==> src/rtl/corefifo_wr_ptr_ctrl.sv <==
// corefifo_wr_ptr_ctrl
//   Write-side pointer and flag engine for a CoreFIFO. Keeps the write pointer
//   in binary and Gray form. Brings the read-side Gray pointer across through a
//   synchroniser chain and converts it to binary in a registered stage. Produces
//   registered fill count, full, almost-full, write-ack and overflow pulses.
//
// Ports
//   clk              write-domain clock
//   rstn             synchronous active-low reset
//   we               write request
//   rptr_gray_async  read pointer (Gray) from the read domain
//   waddr            RAM write address
//   wen_ram          RAM write enable (combinational, we & ~full)
//   wptr_gray        registered Gray write pointer for the read domain
//   wcount           registered fill level, 0..DEPTH
//   full, afull      registered flags
//   wr_ack           one-cycle pulse per accepted write
//   overflow         one-cycle pulse per write attempted while full
module corefifo_wr_ptr_ctrl #(
    parameter int ADDRWIDTH   = 3,
    parameter int SYNC_STAGES = 2,
    parameter int AFULL_VAL   = (2**ADDRWIDTH)-2
) (
    input  logic                 clk,
    input  logic                 rstn,
    input  logic                 we,
    input  logic [ADDRWIDTH:0]   rptr_gray_async,
    output logic [ADDRWIDTH-1:0] waddr,
    output logic                 wen_ram,
    output logic [ADDRWIDTH:0]   wptr_gray,
    output logic [ADDRWIDTH:0]   wcount,
    output logic                 full,
    output logic                 afull,
    output logic                 wr_ack,
    output logic                 overflow
);

    localparam int PW = ADDRWIDTH + 1;
    localparam logic [PW-1:0] DEPTH    = PW'(2**ADDRWIDTH);
    localparam logic [PW-1:0] AFULL_TH = PW'(AFULL_VAL);

    if (SYNC_STAGES < 2 || SYNC_STAGES > 4) begin : g_bad_sync
        $error("SYNC_STAGES must be in 2..4");
    end
    if (AFULL_VAL < 1 || AFULL_VAL > 2**ADDRWIDTH) begin : g_bad_afull
        $error("AFULL_VAL must be in 1..DEPTH");
    end

    logic [PW-1:0] wptr_bin;
    logic [PW-1:0] wptr_bin_next;
    logic [PW-1:0] sync_q [SYNC_STAGES];
    logic [PW-1:0] rptr_bin_comb;
    logic [PW-1:0] rptr_bin_q;
    logic [PW-1:0] count_next;
    logic          accept;

    assign accept        = we & ~full;
    assign wen_ram       = accept;
    assign waddr         = wptr_bin[ADDRWIDTH-1:0];
    assign wptr_bin_next = wptr_bin + {{ADDRWIDTH{1'b0}}, accept};
    // rptr_bin_q lags the true read pointer, so this can only over-report.
    assign count_next    = wptr_bin_next - rptr_bin_q;

    // Gray to binary on the last synchroniser flop: MSB copied, then each
    // lower bit is the running XOR from the top.
    always_comb begin
        rptr_bin_comb       = '0;
        rptr_bin_comb[PW-1] = sync_q[SYNC_STAGES-1][PW-1];
        for (int i = PW-1; i > 0; i--) begin
            rptr_bin_comb[i-1] = rptr_bin_comb[i] ^ sync_q[SYNC_STAGES-1][i-1];
        end
    end

    always_ff @(posedge clk) begin
        if (!rstn) begin
            wptr_bin   <= '0;
            wptr_gray  <= '0;
            for (int i = 0; i < SYNC_STAGES; i++) sync_q[i] <= '0;
            rptr_bin_q <= '0;
            wcount     <= '0;
            full       <= 1'b0;
            afull      <= 1'b0;
            wr_ack     <= 1'b0;
            overflow   <= 1'b0;
        end else begin
            wptr_bin   <= wptr_bin_next;
            wptr_gray  <= wptr_bin_next ^ (wptr_bin_next >> 1);
            sync_q[0]  <= rptr_gray_async;
            for (int i = 1; i < SYNC_STAGES; i++) sync_q[i] <= sync_q[i-1];
            rptr_bin_q <= rptr_bin_comb;
            wcount     <= count_next;
            full       <= (count_next == DEPTH);
            afull      <= (count_next >= AFULL_TH);
            wr_ack     <= accept;
            overflow   <= we & full;
        end
    end

endmodule

==> config.mk <==
export PLATFORM = asap7
export DESIGN_NAME = corefifo_wr_ptr_ctrl
export DESIGN_NICKNAME = d
export VERILOG_FILES = /design/src/rtl/corefifo_wr_ptr_ctrl.sv
export SDC_FILE = /design/constraint.sdc
export NUM_CORES = 1
export LEC_CHECK = 0
export ABC_CLOCK_PERIOD_IN_PS = 1496
export CAP_MARGIN = 30
export CORE_UTILIZATION = 60
export CORNER = WC
export DETAILED_ROUTE_END_ITERATION = 10
export DONT_BUFFER_PORTS = 1
export GPL_ROUTABILITY_DRIVEN = 0
export PLACE_DENSITY_LB_ADDON = 0.25
export SLEW_MARGIN = 10
export SYNTH_ARGS = -nofsm -noshare
export SYNTH_HDL_FRONTEND = slang
export SYNTH_SLANG_ARGS = --single-unit
==> constraint.sdc <==
# times in ps, capacitances in fF
create_clock -name clk -period 1496 [get_ports clk]
set_clock_uncertainty 5 [all_clocks]
set_input_delay 299.2 -clock clk [delete_from_list [all_inputs] [get_ports clk]]
set_output_delay 299.2 -clock clk [all_outputs]
set_load 10 [all_outputs]
# Word-level counts from Yosys, hierarchy flattened
# Memory sizes are Yosys's and may differ from the RTL's.
# Cells that the tools add are included.
[totals]
inputBits = 7
mem_bits_rw = 8
output_inout_bits = 16
mem_count = 1
ff_bits = 20
[memory_table]
columns = ["name", "depth", "word_bits", "read_ports", "rd_ports_with_merged_regs", "write_ports", "line", "rtl"]
rows = [
  ["sync_q", 2, 4, 2, 0, 2, "51", "logic [PW-1:0] sync_q [SYNC_STAGES];"],
]
[classes]
bitwise = 9
addsub = 2
n_lt_le_gt_ge = 1
mux = 4
eq_ne = 1
[ops]
columns = ["cell", "n"]
rows = [
  ["2-to-1 mux 4 bit", 2],
  ["adder 4 x 1 -> 4 bit", 1],
  ["equality test 4 bit (second input constant)", 1],
  [">= comparator 4 x 3 -> 1 bit (second input constant)", 1],
  ["subtractor 4 bit", 1],
  ["bitwise XOR 4 x 3 -> 4 bit", 1],
  ["bitwise XOR 1 bit", 3],
  ["AND 1 bit", 2],
  ["2-to-1 mux 1 bit", 2],
  ["bitwise OR 1 bit", 2],
  ["NOT 1 bit", 1],
]

# Depth between registers and ports, before layout
# Gate-level depths: netlist (run 1).
[depth]
ltp_word = 5
mapped_depth = 9
ltp_nobuf = 9

# Worst setup path before layout (run 1)
# OpenSTA, ideal clock, no wires.
[synth_timing]
path_kind = "input to register"
startpoint = "input we"
endpoint = "register full"
setup_time_ps = 30.0
required_ps = 1461.0
cell_stages = 9
arrival_time_ps = 719.4
path_buffers = 0
path_slack_ps = 741.7
path_cell_list = "NAND2x2 -> XNOR2x2 -> OR2x2 -> FAx1 -> FAx1 -> XOR2x1 -> XNOR2x2 -> XNOR2x1 -> AND5x2"
[synth_between]
elab_chain_cells = 4
[synth_rtl]
columns = ["item", "line", "rtl"]
rows = [
  ["start: declaration", "26", "input logic we,"],
  ["AND 1 bit", "57", "assign accept = we & ~full;"],
  ["adder 4 x 1 -> 4 bit", "60", "assign wptr_bin_next = wptr_bin + {{ADDRWIDTH{1'b0}}, accept};"],
  ["subtractor 4 bit", "62", "assign count_next = wptr_bin_next - rptr_bin_q;"],
  ["equality test 4 bit", "92", "full <= (count_next == DEPTH);"],
  ["end signal: assignment", "92", ""],
  ["end: declaration", "32", "output logic full,"],
]
# No other way between the ends.
# A chain may end at the register's enable or synchronous reset.

# Worst setup path after layout (run 1)
[layout_timing]
startpoint = "input we"
endpoint = "output wen_ram"
[layout_between]
elab_chain_cells = 1
[layout_rtl]
columns = ["item", "line", "rtl"]
rows = [
  ["AND 1 bit", "57", ""],
  ["end: declaration", "29", "output logic wen_ram,"],
]
# No other way between the ends.

==> qor.yml, run 1 <==
status:
  status: "completed"
place:
  place_ws_ps: 725
  dpl.cell_count: 142
  port_buffers: 0
  dp_hpwl_um: 153
  postPlaceCellArea_um2: 16.5
cells_and_area:
  fin_cells: 146
  design_area_um2: 16.9
  drive_gt1_frac: 0.364
  num-nets-final: 120
  diodes: 0
  syn_to_final_growth_pct: 7.44
logic_synthesis:
  synth-seq-cells: 27
  async_flop_share: 0
  netlist.area_leader.share: 0.502
  ys_seq_area_frac: 0.502
  synth_nets: 118
  synth_top_cell_by_area: "DFFHQNx1"
  ys_types: 23
  yosys_warnings: 1
  synth_common_cells: "27 x DFFHQNx1, 20 x INVx1, 15 x AND2x2"
  syn_avg_cell_area_um2: 0.144
  yosysMostFrequentCell: "DFFHQNx1"
  synthFlopType: "DFFHQNx1"
  synthTopCellsByArea: "DFFHQNx1 50%, AND2x2 8.4%, INVx1 5.6%, XNOR2x2 5.1%, NOR2x1 4.5%"
  synthesis.area_um2: 15.7
  syn_inst: 109
detailed_routing:
  dr_total_vias: 760
  dr.pass1.iters: 2
  drcViolationCount: 0
  routed_wl_um: 185
  drtIter0Drc: 15
  routed-wl-m4_um: 21
  antenna_left: 0
  wl_m3_um: 93
  wl_per_cell_um: 1.27
  m2_length_um: 60
  vias_per_cell: 5.21
critical_path:
  cp-end-kind: "output port"
  critPathMaxFanout: 9
  critical_path_buf_inv_count: 1
  worst_ep_arrival_time_ps: 409
  critPathLaunchType: "primary input"
  critPathRequiredTime_ps: 1192
  crit_chain: "NAND2x2 -> INVx1"
  r2r_start: "wptr_bin[0]"
  r2r-end: "full"
  critPathMaxStageDelay_ps: 80
  critical-path-top-delay-family: "buffers and inverters"
  r2r_slack_ps: 863
  slowest_stage: "INVx1"
  crit_start: "we"
  crit_type: "primary input to output port"
  r2r_cells: 9
hold_path:
  hold_path_depth: 1
  hp-start: "sync_q[0][2]"
  hold_class: "flip-flop to flip-flop"
  holdPathEnd: "sync_q[0][6]"
sta:
  setup_viol: 0
  drv_slew: 0
  period_needed_ps: 713
  tightestPinTransition_ps: 184
  fin_crit_sh: 0.477
  rsz0062_at_grt: "false"
  clock.fmax_mhz: 1400
  hold_viol: 0
  hold_slack_ps: 65.9
  max_slew_margin: 0.424
  fin_ws_ps: 783
  fin_setup_tns_ps: 0
grt:
  grt_max_degree: 22
  grt_pass1_wl_um: 319
  first_global_vias: 800
  overflow: 0
  track_usage: 0.0505
floorplan:
  start_util: 0.636
  num_rows: 18
  io_pins: 23
  die_width_um: 7.11
  die_y_um: 7.11
  die_area_um2: 50.6
  core_area_um2: 24.7
clocking:
  cts-root-buf: "BUFx2"
  cts.repair.resized: 0
  cts_hold_repair.buffers: 0
  clk_pin_slew_ps: 77
  cts_setup_buffers: 0
  cts.sinks: 27
  numCtsBuffers: 3
  cts_tree: "done"
  clk_path_buf_depth: 2
  ctsHtreeMaxLevel: 1
  insertion_delay_ps: 79
power_and_ir_drop:
  p_switching_mw: 0.0124
  p_int_mw: 0.0240
  ir_worst_vdd_mv: 1.07
  p_seq_frac: 0.531
  switching_share: 0.340
  comb_power_share: 0.269
  pwr_density_cell_nw_per_um2: 2170
  p_leak_nw: 189
  p_clk_frac: 0.200
run:
  timing.max_cap.violations: 0
==> cell usage in the layout, fill, tap and decap left out, types with 2 or more instances in the layout <==
cell,netlist,routed
AND2x2,15,15
AND3x1,5,5
AOI21x1,2,2
BUFx2,3,3
DFFHQNx1,27,27
FAx1,2,2
INVx1,20,20
NOR2x1,8,8
OA21x2,6,6
OAI21x1,2,2
OR2x2,2,2
XNOR2x2,5,5
XOR2x1,2,2
==> cells by family (layout without fill, tap and decap cells) <==
logic type	Yosys count	after routing	share of synthesized area
AND/OR/NAND/NOR	35	35	0.218
flip-flops	27	27	0.502
buffers and inverters	24	25	0.0734
AO/OA/AOI/OAI	12	12	0.0855
XOR/XNOR	9	9	0.0948
adder cells (fa/ha/maj)	2	2	0.0260
==> layout make-up <==
cell class              instances  area, µm²
multi-input cells              58       6.66
inverters                      21      0.933
fillers                       136       7.81
clock buffers                   3      0.219
flip-flops and latches         27       7.87
clock inverters                 1      0.117
well taps                      36       1.05
==> power groups by stage <==
stage               sequential, mW  clock [mW]  combinational, mW
detailed placement          0.0201           0            0.00993
CTS                         0.0195     0.00754            0.00994
finish                      0.0195     0.00733            0.00985
global route                0.0196     0.00795             0.0102
global placement            0.0201           0            0.00981
floorplan                   0.0200           0            0.00967
==> per-layer routing <==
metal | part of all wire | global-route usage
M2 | 0.32 | 0.0855
M3 | 0.50 | 0.105
M4 | 0.11 | 0.0284
M5 | 0.059 | 0.0282
M6 | 0 | 0
M7 | 0 | 0
==> state kept, by name (all words and copies together), names as in the netlist <==
register,flops
rptr_bin_q,4
wcount,4
full,1
afull,1
wr_ack,1
wptr_gray,3
overflow,1
wptr_bin,4
sync_q,8
==> worst max-delay path by stage <==
stage          endpoint  slack (ps)  cells past startpoint
6_report        wen_ram         783                      2
3_3_place_gp       full         736                      9
3_5_place_dp       full         725                      9
2_1_floorplan      full         742                      9
5_1_grt         wen_ram         780                      2
4_1_cts         wen_ram         783                      2
==> through the flow <==
step | total power [mW] | utilization
6_report | 0.0366 | 0.683
5_1_grt | 0.0377 | 0.683
4_1_cts | 0.0370 | 0.683
3_5_place_dp | 0.0301 | 0.670
3_3_place_gp | 0.0299 | 0.670
2_1_floorplan | 0.0297 | -
Note: power is estimated with default switching activity, not from simulation.
==> run 2, diff against run 1 <==
--- a/config.mk
+++ b/config.mk
@@ -5,9 +5,9 @@
 export SDC_FILE = /design/constraint.sdc
 export NUM_CORES = 1
 export LEC_CHECK = 0
-export ABC_CLOCK_PERIOD_IN_PS = 1496
+export ABC_CLOCK_PERIOD_IN_PS = 630
 export CAP_MARGIN = 30
-export CORE_UTILIZATION = 60
+export CORE_UTILIZATION = 54
 export CORNER = WC
 export DETAILED_ROUTE_END_ITERATION = 10
 export DONT_BUFFER_PORTS = 1
==> constraint.sdc (replaced) <==
# times in ps, capacitances in fF
create_clock -name clk -period 630 [get_ports clk]
set_clock_uncertainty 5 [all_clocks]
set_input_delay 126 -clock clk [delete_from_list [all_inputs] [get_ports clk]]
set_output_delay 126 -clock clk [all_outputs]
set_load 10 [all_outputs]
==> run 2 against run 1 <==
  * Sequential share of layout area is 0.44 points lower
  * Critical path depth is 7 higher
  * Flip-flop and latch count did not move
  * Hold slack worse by 32 ps
  * Cell count up 2.7%
  * Routed wire length down 4.9%
  * Critical path type is now flip-flop to flip-flop
  * Critical endpoint is now full
  * Highest routed layer unchanged
==> qor.yml, run 2 (same netlist as run 1, synthesis figures left out) <==
sta:
  drv_slew: 0  # unchanged
  max_slew_margin: 0.425  # was 0.424
  hold_slack_ps: 33.8  # was 65.9 ps
  setup_viol: 0  # unchanged
  period_needed_ps: 587
  fin_setup_tns_ps: 0  # unchanged
  fin_crit_sh: 0.931
  rsz0062_at_grt: "false"  # unchanged
  tightestPinTransition_ps: 184  # about the same
  clock.fmax_mhz: 1700
  hold_viol: 0  # unchanged
status:
  status: "completed"  # unchanged
floorplan:
  die_area_um2: 54.6  # was 50.6 µm²
  core_area_um2: 27.4  # was 24.7 µm²
  start_util: 0.572  # was 0.636
  num_rows: 19  # was 18
  die_y_um: 7.39  # was 7.11 µm
  die_width_um: 7.39  # was 7.11 µm
  io_pins: 23  # unchanged
critical_path:
  r2r-end: "full"  # unchanged
  critPathRequiredTime_ps: 684  # was 1192 ps
  r2r_start: "wptr_bin[0]"  # unchanged
  critical_path_buf_inv_count: 0  # was 1
  slowest_stage: "DFFHQNx1"  # was INVx1
  path_depth: 9  # was 2
  crit_type: "flip-flop to flip-flop"  # was primary input to output port
  crit_chain: "OR2x2 -> OR2x4 -> AND2x2 -> FAx1 -> FAx1 -> XOR2x1 -> XNOR2x2 -> XNOR2x1 -> AND5x2"  # was NAND2x2 -> INVx1
  r2r_slack_ps: 43  # was 863 ps
  worst_ep_arrival_time_ps: 641  # was 409 ps
  critPathMaxFanout: 6  # was 9
  crit_top_cell: "FAx1"
  r2r_cells: 9  # unchanged
  critPathMaxStageDelay_ps: 123  # was 80 ps
  critical-path-top-delay-family: "simple AND/OR/NAND/NOR gates"  # was buffers and inverters
  cp-end-kind: "flip-flop"  # was output port
  critPathLaunchType: "flip-flop"  # was primary input
grt:
  grt_max_degree: 22  # unchanged
  grt_pass1_wl_um: 298  # was 319 µm
  grt-busiest-layer: "M3"  # unchanged
  first_global_vias: 736  # was 800
  use_m4: 0.0287  # was 0.0284
  grt.m3_usage: 0.0918  # was 0.105
  overflow: 0  # unchanged
  track_usage: 0.0437  # was 0.0505
  use_m2: 0.0769  # was 0.0855
hold_path:
  hold_path_depth: 1  # unchanged
  holdPathEnd: "wr_ack"  # was sync_q[0][6]
  hold_class: "primary input to flip-flop"  # was flip-flop to flip-flop
  hp-start: "we"  # was sync_q[0][2]
power_and_ir_drop:
  pwr_density_cell_nw_per_um2: 5020  # was 2170 nW/µm²
  report.power.total_mw: 0.0854  # was 0.0366 mW
  p_leak_nw: 190  # was 189 nW
  ir_worst_vdd_mv: 3.13  # was 1.07 mV
cells_and_area:
  design_area_um2: 17.0  # was 16.9 µm²
  layout_common_cells: "27 x DFFHQNx1, 20 x INVx1, 15 x AND2x2, 8 x NOR2x1"  # was 27 x DFFHQNx1, 20 x INVx1, 15 x AND2x2, 8 x NOR2x1, 6 x OA21x2
  fill_cells: 151  # was 136
  syn_to_final_growth_pct: 8.46  # was 7.44%
  final_common_cell: "DFFHQNx1"  # unchanged
  drive_gt1_frac: 0.375  # was 0.364
  largest_reg_flops: 8  # unchanged
  diodes: 0  # unchanged
  top_register: "sync_q"  # unchanged
  num-nets-final: 122  # was 120
detailed_routing:
  drcViolationCount: 0  # unchanged
  wl_per_cell_um: 1.17  # was 1.27 µm
  vias_per_cell: 5.03  # was 5.21
  antenna_left: 0  # unchanged
  dr.pass1.iters: 2  # unchanged
  m2_length_um: 59  # was 60 µm
  dr_total_vias: 755  # was 760
  routed-wl-m4_um: 23  # was 21 µm
  wl_m3_um: 85  # was 93 µm
  routed_wl_um: 176  # was 185 µm
  drtIter0Drc: 23  # was 15
clocking:
  numCtsBuffers: 3  # unchanged
  clk_pin_slew_ps: 66  # was 77 ps
  cts_setup_buffers: 0  # unchanged
  cts_hold_repair.buffers: 0  # unchanged
  insertion_delay_ps: 74  # was 79 ps
  cts_tree: "done"  # unchanged
  ctsHtreeMaxLevel: 1  # unchanged
  clk_path_buf_depth: 2  # unchanged
  cts-root-buf: "BUFx2"  # unchanged
  cts.repair.resized: 0  # unchanged
  cts.sinks: 27  # unchanged
run:
  timing.max_cap.violations: 0  # unchanged
place:
  postPlaceCellArea_um2: 16.7  # was 16.5 µm²
  dp_hpwl_um: 146  # was 153 µm
  port_buffers: 0  # unchanged
run 2: cell types whose count changed in the layout (fill, tap and decap cells not counted):
cell,previous run,this run
INVx6,1,0
BUFx2,3,6
run 2: stage by stage:
step                      instances   util  worst slack (ps)
after floorplan                 109      -              26.8
final                           150  0.620              43.3
after detailed placement        146  0.610              37.3
after CTS                       150  0.620              41.9
after global placement          146  0.610              41.9
after global routing            150  0.620              25.4
run 2: area by class of cell:
cell class	instances	area, µm²	area share
sequential	27	7.87	0.463
tap	38	1.11	0.0651
timing repair buffer	2	0.146	0.00857
inverter	21	0.933	0.0548
multi-input combinational	58	6.66	0.392
clock buffer	4	0.292	0.0171
run 2: how the worst max path moves through the flow:
stage	endpoint	startpoint
finish	full	wptr_bin[0]
global route	full	wptr_bin[0]
CTS	full	wptr_bin[0]
detailed placement	full	we
global placement	full	we
floorplan	full	wptr_bin[0]
run 2: layer usage:
| layer | part of all wire | vias to the layer above |
|---|---|---|
| M7 | 0 | - |
| M3 | 0.48 | 33 |
| M5 | 0.045 | 0 |
| M1 | - | 324 |
| M4 | 0.13 | 9 |
| M6 | 0 | 0 |
| M2 | 0.34 | 389 |
run 2: report_power, final:
group          switching, mW  internal (mW)
Clock                 0.0108        0.00506
Sequential           0.00166         0.0442
Combinational         0.0154        0.00814
Total                 0.0278         0.0574
